File: src/rtl/fwd_reg_pipe.sv
// Forward-registered valid/ready pipeline: DEPTH register stages on the valid/data
// path, combinational ready chain, occupancy count and synchronous flush.
module fwd_reg_pipe #(
  parameter int WIDTH = 8,
  parameter int DEPTH = 2,
  parameter int LW    = $clog2(DEPTH + 1)
) (
  input  logic             clk,
  input  logic             rst_n,
  input  logic             flush,
  input  logic             m_valid,
  input  logic [WIDTH-1:0] m_data,
  output logic             m_ready,
  output logic             s_valid,
  output logic [WIDTH-1:0] s_data,
  input  logic             s_ready,
  output logic [LW-1:0]    level
);

  logic [DEPTH-1:0] v_r;
  logic [WIDTH-1:0] d_r [DEPTH];
  logic [DEPTH-1:0] r_s;
  logic [DEPTH-1:0] src_v_s;
  logic [WIDTH-1:0] src_d_s [DEPTH];

  function automatic logic [LW-1:0] popcount(input logic [DEPTH-1:0] vec);
    logic [LW-1:0] cnt;
    cnt = '0;
    for (int i = 0; i < DEPTH; i++) begin
      cnt = cnt + LW'(vec[i]);
    end
    return cnt;
  endfunction

  // Ready chain: a stage can load if it is empty or the stage after it can load.
  always_comb begin
    logic acc;
    acc = s_ready;
    r_s = '0;
    for (int i = DEPTH - 1; i >= 0; i--) begin
      acc    = ~v_r[i] | acc;
      r_s[i] = acc;
    end
  end

  // Source of each stage: the producer for stage 0, otherwise the previous stage.
  always_comb begin
    src_v_s[0] = m_valid;
    src_d_s[0] = m_data;
    for (int i = 1; i < DEPTH; i++) begin
      src_v_s[i] = v_r[i-1];
      src_d_s[i] = d_r[i-1];
    end
  end

  // Stage registers; data is only captured with a valid source so empty moves keep d.
  always_ff @(posedge clk or negedge rst_n) begin
    if (!rst_n) begin
      v_r <= '0;
      for (int i = 0; i < DEPTH; i++) begin
        d_r[i] <= '0;
      end
    end else if (flush) begin
      v_r <= '0;
    end else begin
      for (int i = 0; i < DEPTH; i++) begin
        if (r_s[i]) begin
          v_r[i] <= src_v_s[i];
          if (src_v_s[i]) begin
            d_r[i] <= src_d_s[i];
          end
        end
      end
    end
  end

  assign m_ready = r_s[0] & ~flush;
  assign s_valid = v_r[DEPTH-1] & ~flush;
  assign s_data  = d_r[DEPTH-1];
  assign level   = popcount(v_r);

endmodule

File: config.mk
export PLATFORM = asap7
export DESIGN_NAME = fwd_reg_pipe
export DESIGN_NICKNAME = d
export VERILOG_FILES = /design/src/rtl/fwd_reg_pipe.sv
export SDC_FILE = /design/constraint.sdc
export NUM_CORES = 1
export LEC_CHECK = 0
export BUFFER_PORTS_ARGS = -buffer_cell BUFx4_ASAP7_75t_R
export CAP_MARGIN = 10
export CORE_UTILIZATION = 57
export CORNER = TC
export DETAILED_ROUTE_END_ITERATION = 12
export PLACE_DENSITY = 0.85
export SYNTH_ARGS = -nofsm -noshare
export SYNTH_HDL_FRONTEND = slang
export SYNTH_SLANG_ARGS = --single-unit
File: constraint.sdc
# times in ps, capacitances in fF
create_clock -name clk -period 380 [get_ports clk]
set_input_delay 76 -clock clk [delete_from_list [all_inputs] [get_ports clk]]
set_output_delay 76 -clock clk [all_outputs]
set_load 10 [all_outputs]
==> results.yml, run 1 <==
grt:
  grt_pass1_wl_um: 343
  grt_overflow_total: 0
  grtUsageTotal: 0.05969
  grt_max_degree: 19
  grt_pass1_vias: 812
logic_synthesis:
  synth_area_leaders: "DFFASRHQNx1 (51%), OA21x2 (6.9%), AND4x1 (6.1%)"
  synth_area_um2: 13.31
  synth-seq-cells: 18
  synth_compound_area_frac: 0.1917
  synth-seq-area-share: 0.5126
  yosys_warnings: 1
  synth-xor-area-share: 0.01205
  synth-simple-area-share: 0.1314
  synth_comb_area_leader: "compound AO/OA/AOI/OAI gates"
  synth_top_area_cell: "DFFASRHQNx1"
  synthAdderAreaFrac: 0
  synth_commonest_cells: "DFFASRHQNx1 (18), INVx1 (18), OA21x2 (9)"
  synthFlopType: "DFFASRHQNx1"
  ys_types: 19
  async_flop_share: 1.000
  synth_cells: 94
  synth_top_area_frac: 0.5126
  avgSynthCellArea_um2: 0.1416
floorplan:
  io_pins: 25
  initial_core_util: 0.6034
  die_area_um2: 46.68
  die_h_um: 6.832
  die_w_um: 6.832
  core_um2: 22.06
  rows: 17
timing:
  timing.final.ws_setup_ps: 46.98
  period_needed_ps: 333.0
  finalMaxSlewViolations: 0
  tns_ps: 0
  fin_crit_sh: 0.8764
  rsz0062_at_grt: "no"
  worst_slew_pin_slew_ps: 79.97
  relSlewSlack: 0.7501
  finClkSkew_ps: 3.591
  hold_viol: 0
  fmax_mhz: 3003
  setup_viol: 0
setup_path:
  path_depth: 3
  r2r_cells: 3
  critPathCaptureType: "primary output"
  path_buf_inv: 1
  crit_fanout: 9
  cp.required_ps: 304
  crit_arrival_ps: 257
  cp_top_family: "flip-flops"
  crit_slowest_cell: "DFFASRHQNx1"
  startpoint_type: "register"
  path_class: "reg2out"
  max_stage_delay_ps: 91
  path_cells: "OR3x2 > AND2x2 > BUFx4"
clock_network:
  hold_buffers: 0
  ctsResizeCount: 0
  cts_buffers: 3
  clkTransAtPathRegs_ps: 31
  clk-insertion-delay-late_ps: 45
  htreeDepth: 1
  cts_tree: "built"
  cts_setup_buffers: 0
  cts.sinks: 18
  cts-root-buf: "BUFx2"
  clock_path_buffers: 2
routing:
  drt-wirelength-per-cell_um: 1.238
  drt_pass1_iterations: 2
  drt_iter0_markers: 11
  drcViolationCount: 0
  vias: 846
  via_per_inst: 5.288
  ant_nets: 0
  drt-total-wl_um: 198
cells_and_area:
  fill_cells: 135
  drive_above_1_share: 0.3968
  antenna_cells: 0
  num-nets-final: 140
  layout.cells.non_filler: 160
  areaGrowthSynthToFinish_pct: 25.41
place:
  place_hpwl_um: 158.8
  dp.cells: 156
  pre_cts_ws_ps: 94.53
  port_buffers: 24
  gp_congestion: 0.4922
power:
  power.density_mw_per_mm2: 9827
  ir_drop_uv: 4376
  p_leak_uw: 0.01091
run:
  max_cap_viol_count: 0
run_status:
  status: "finished, final reports clean"
min_path:
  min_path_type: "in2async"
## worst register-to-register path, stage delays in order, from the launching register on
cell	delay (ps)
DFFASRHQNx1	90
NOR2x1	55
NAND2x2	38
OA21x2	30
## per-stage QoR
step | area, µm² | power (µW) | util | hold slack [ps]
floorplan | 14.06 | 121.0 | - | 54.84
CTS | 16.69 | 164.5 | 0.7568 | 30.36
global route | 16.69 | 168.5 | 0.7568 | 28.21
finish | 16.69 | 164.1 | 0.7568 | 28.99
detailed placement | 16.30 | 131.6 | 0.7389 | 72.42
global placement | 16.30 | 130.9 | 0.7389 | 72.33
## path summary, 6_finish.rpt
path / start / endpoint / slack (ps)
max: v_r[0] / m_ready / 47
min: rst_n / v_r[1] / 29
max reg2reg: v_r[0] / s_data[7] / 153
min reg2reg: d_r[11] / s_data[3] / 69
max in group asynchronous: rst_n / s_data[5] / 331
min in group clk: flush / v_r[1] / 45
## cells by family (layout without fill, tap and decap cells)
logic type,count (synthesis),count (layout)
buf+inv,31,46
compound gates,26,26
flops,18,18
simple gates,17,17
other cells,1,18
xor+xnor,1,1
## cell usage in the layout, fill, tap and decap left out
cell         instances
BUFx8                1
BUFx4               24
AO21x1               8
OA21x2               9
OR3x1                1
NOR2x1               3
AND4x1               8
INVx1               18
AO21x2               8
OR2x2                1
DFFASRHQNx1         18
XOR2x2               1
AND2x2               1
NAND2x2              1
BUFx2                3
NOR3x1               1
OR3x2                1
AOI21x1              1
TIEHIx1             18
## registers in the layout, indices dropped and copies added, names as in the netlist
signal,count
v_r,2
d_r,8
s_data,8
## routing by layer
layer  wire [µm]  share of wire  GRT usage
M7             0              0          0
M6             0              0          0
M5             9          0.045    0.03220
M4            26           0.13    0.02860
M3            88           0.44     0.1097
M2            74           0.37     0.1262
## where the power goes
part	internal, µW	leakage, µW	total, µW	switching [µW]
registers	58.2	0.00315	61.6	3.32
clock network	17.0	0.000443	34.3	17.3
logic	27.7	0.00731	68.2	40.5
## layout make-up
cell class	instances	area (µm²)	share of cell area
Tie cell	18	0.7873	0.04716
Multi-Input combinational cell	44	4.461	0.2672
Sequential cell	18	6.823	0.4087
Clock buffer	4	0.3937	0.02358
Inverter	18	0.7873	0.04716
Timing Repair Buffer	24	2.449	0.1467
Tap cell	34	0.9914	0.05939
No activity file was read; power rests on OpenSTA's default activity.
==> run 2: changes to the inputs <==
ABC_AREA = 1   (was not set)
CORE_UTILIZATION = 59   (was 57)
PLACE_DENSITY = 0.86   (was 0.85)
==> run 2 against run 1 <==
Effect of this change: design area rose by 17%; clock-buffer cell count did not move; wire length rose by 9.1%; highest routed layer unchanged; combinational power rose by 5.3%; worst setup slack got worse by 25 ps; synthesized area rose by 20%; via count rose by 11%; clock power barely moved; critical path type unchanged.
==> results.yml, run 2 <==
timing:
  period_needed_ps: 358.5
  rsz0062_at_grt: "no"
  fin_crit_sh: 0.9434
  hold_slack_ps: 29.30
  tns_ps: 0
  worst_slew_pin_slew_ps: 87.58
  relSlewSlack: 0.7263
  hold_viol: 0
  setup_viol: 0
  finalMaxSlewViolations: 0
  finClkSkew_ps: 3.791
  fmax_mhz: 2789
run:
  max_cap_viol_count: 0
power:
  ir_drop_uv: 3791
  p_leak_uw: 0.01248
  power.density_mw_per_mm2: 8810
  power_uw: 171.6
clock_network:
  cts_tree: "built"
  cts.sinks: 18
  clk-insertion-delay-late_ps: 45
  ctsResizeCount: 0
  clock_path_buffers: 2
  cts_buffers: 3
  cts-root-buf: "BUFx2"
  htreeDepth: 1
  clkTransAtPathRegs_ps: 31
  cts_setup_buffers: 0
  hold_buffers: 0
routing:
  wl_m4_um: 22
  m3_length_um: 104
  drt-wirelength-per-cell_um: 1.213
  drt-total-wl_um: 216
  drcViolationCount: 0
  drt_iter0_markers: 7
  wl_m2_um: 76
  drt_pass1_iterations: 2
  vias: 942
  ant_nets: 0
  via_per_inst: 5.292
logic_synthesis:
  synth_compound_area_frac: 0.2166
  ys_types: 21
  yosys_warnings: 1
  synthFlopType: "DFFASRHQNx1"
  synthAdderAreaFrac: 0
  yosysMostFrequentCell: "DFFASRHQNx1"
  synth_commonest_cells: "DFFASRHQNx1 (18), AOI21x1 (16), INVx1 (16), NOR2x1 (16)"
  synth-xor-area-share: 0.01005
  synth_top_area_frac: 0.4278
  synth_top_area_cell: "DFFASRHQNx1"
  synth-simple-area-share: 0.2066
  synth_cells: 108
  synth-seq-cells: 18
  synth_area_leaders: "DFFASRHQNx1 (43%), AOI21x1 (12%), AOI211x1 (8.8%)"
  async_flop_share: 1.000
  avgSynthCellArea_um2: 0.1477
  synth-seq-area-share: 0.4278
  synth_comb_area_leader: "compound AO/OA/AOI/OAI gates"
  synth_area_um2: 15.95
grt:
  grt_pass1_vias: 878
  grt_max_degree: 19
  grt_overflow_total: 0
  grt_pass1_wl_um: 389
  grtUsageTotal: 0.05990
run_status:
  status: "finished, final reports clean"
cells_and_area:
  antenna_cells: 0
  design_area_um2: 19.48
  layout_common_cells: "BUFx4 (24), DFFASRHQNx1 (18), TIEHIx1 (18)"
  layout_commonest_cell: "BUFx4"
  regArea_um2: 6.823
  num-nets-final: 156
  fill_cells: 132
  multiInputGateArea_um2: 6.911
  areaGrowthSynthToFinish_pct: 22.12
  drive_above_1_share: 0.3028
setup_path:
  path_cells: "NOR2x2 > NAND2x2 > AND2x2 > BUFx4"
  startpoint_type: "register"
  crit_fanout: 12
  path_buf_inv: 1
  crit_arrival_ps: 282
  path_class: "reg2out"
  crit_slowest_cell: "DFFASRHQNx1"
  r2r_cells: 4
  max_stage_delay_ps: 82
  cp_top_family: "simple AND/OR/NAND/NOR gates"
  critPathCaptureType: "primary output"
  r2r_setup_slack_ps: 150
  reg2reg_from: "v_r[1]"
  cp.required_ps: 304
  r2r_end: "s_data[5]"
place:
  place_hpwl_um: 172.8
  placed_area_um2: 19.09
  gp_congestion: 0.4646
  port_buffers: 24
floorplan:
  core_um2: 24.93
  die_area_um2: 51.83
  die_w_um: 7.199
  rows: 18
  die_h_um: 7.199
  initial_core_util: 0.6398
  io_pins: 25
min_path:
  min_path_type: "in2async"
## run 2: changes by cell type in the layout (fill, tap and decap cells not counted), moves of 2 or more
cell / before / now
AOI21x1: 1 / 16
NOR2x1: 3 / 16
AND4x1: 8 / 0
AO21x2: 8 / 0
AOI211x1: 0 / 8
OA21x2: 9 / 1
AO21x1: 8 / 1
AND3x1: 0 / 6
NOR2x2: 0 / 4
AND3x4: 0 / 2
INVx1: 18 / 16
INVx4: 0 / 2
## run 2: where the power goes
part	internal, µW	switching (µW)
Combinational	24.0	47.8
Clock	16.9	17.1
Sequential	61.4	4.36
## run 2: final cells by class
cell class / instances / area share
multi-input combinational: 58 / 0.3548
inverter: 20 / 0.05464
sequential: 18 / 0.3503
tie: 18 / 0.04042
timing repair buffer: 24 / 0.1257
clock buffer: 4 / 0.02021
tap: 36 / 0.05389
## run 2: kinds of logic after synthesis
group                     after synthesis
AOI/OAI and AO/OA                      26
and+or+nand+nor                        31
buffers and inverters                  31
xor gates and xnor gates                1
DFF                                    18
other                                   1
## run 2: per-layer routing
layer,vias to the layer above,share of wire,GRT usage
M7,-,0,0
M6,0,0,0
M5,0,0.051,0.03266
M4,13,0.10,0.02377
M3,60,0.48,0.1149
M2,486,0.35,0.1242
M1,383,-,-
## run 2: worst max-delay path by stage
stage | cells past startpoint | from | to | slack, ps
final | 4 | v_r[1] | m_ready | 22
after CTS | 4 | v_r[1] | m_ready | 19
after global placement | 5 | s_ready | m_ready | 71
after floorplan | 3 | v_r[0] | m_ready | 113
after detailed placement | 5 | s_ready | m_ready | 69
after global routing | 4 | v_r[1] | m_ready | 7
## run 2: metrics by stage
stage / cells / util / worst slack (ps)
finish: 178 / 0.7813 / 21.51
CTS: 178 / 0.7813 / 18.95
global route: 178 / 0.7813 / 7.073
global placement: 174 / 0.7655 / 70.61
floorplan: 125 / - / 112.7
detailed placement: 174 / 0.7655 / 68.69
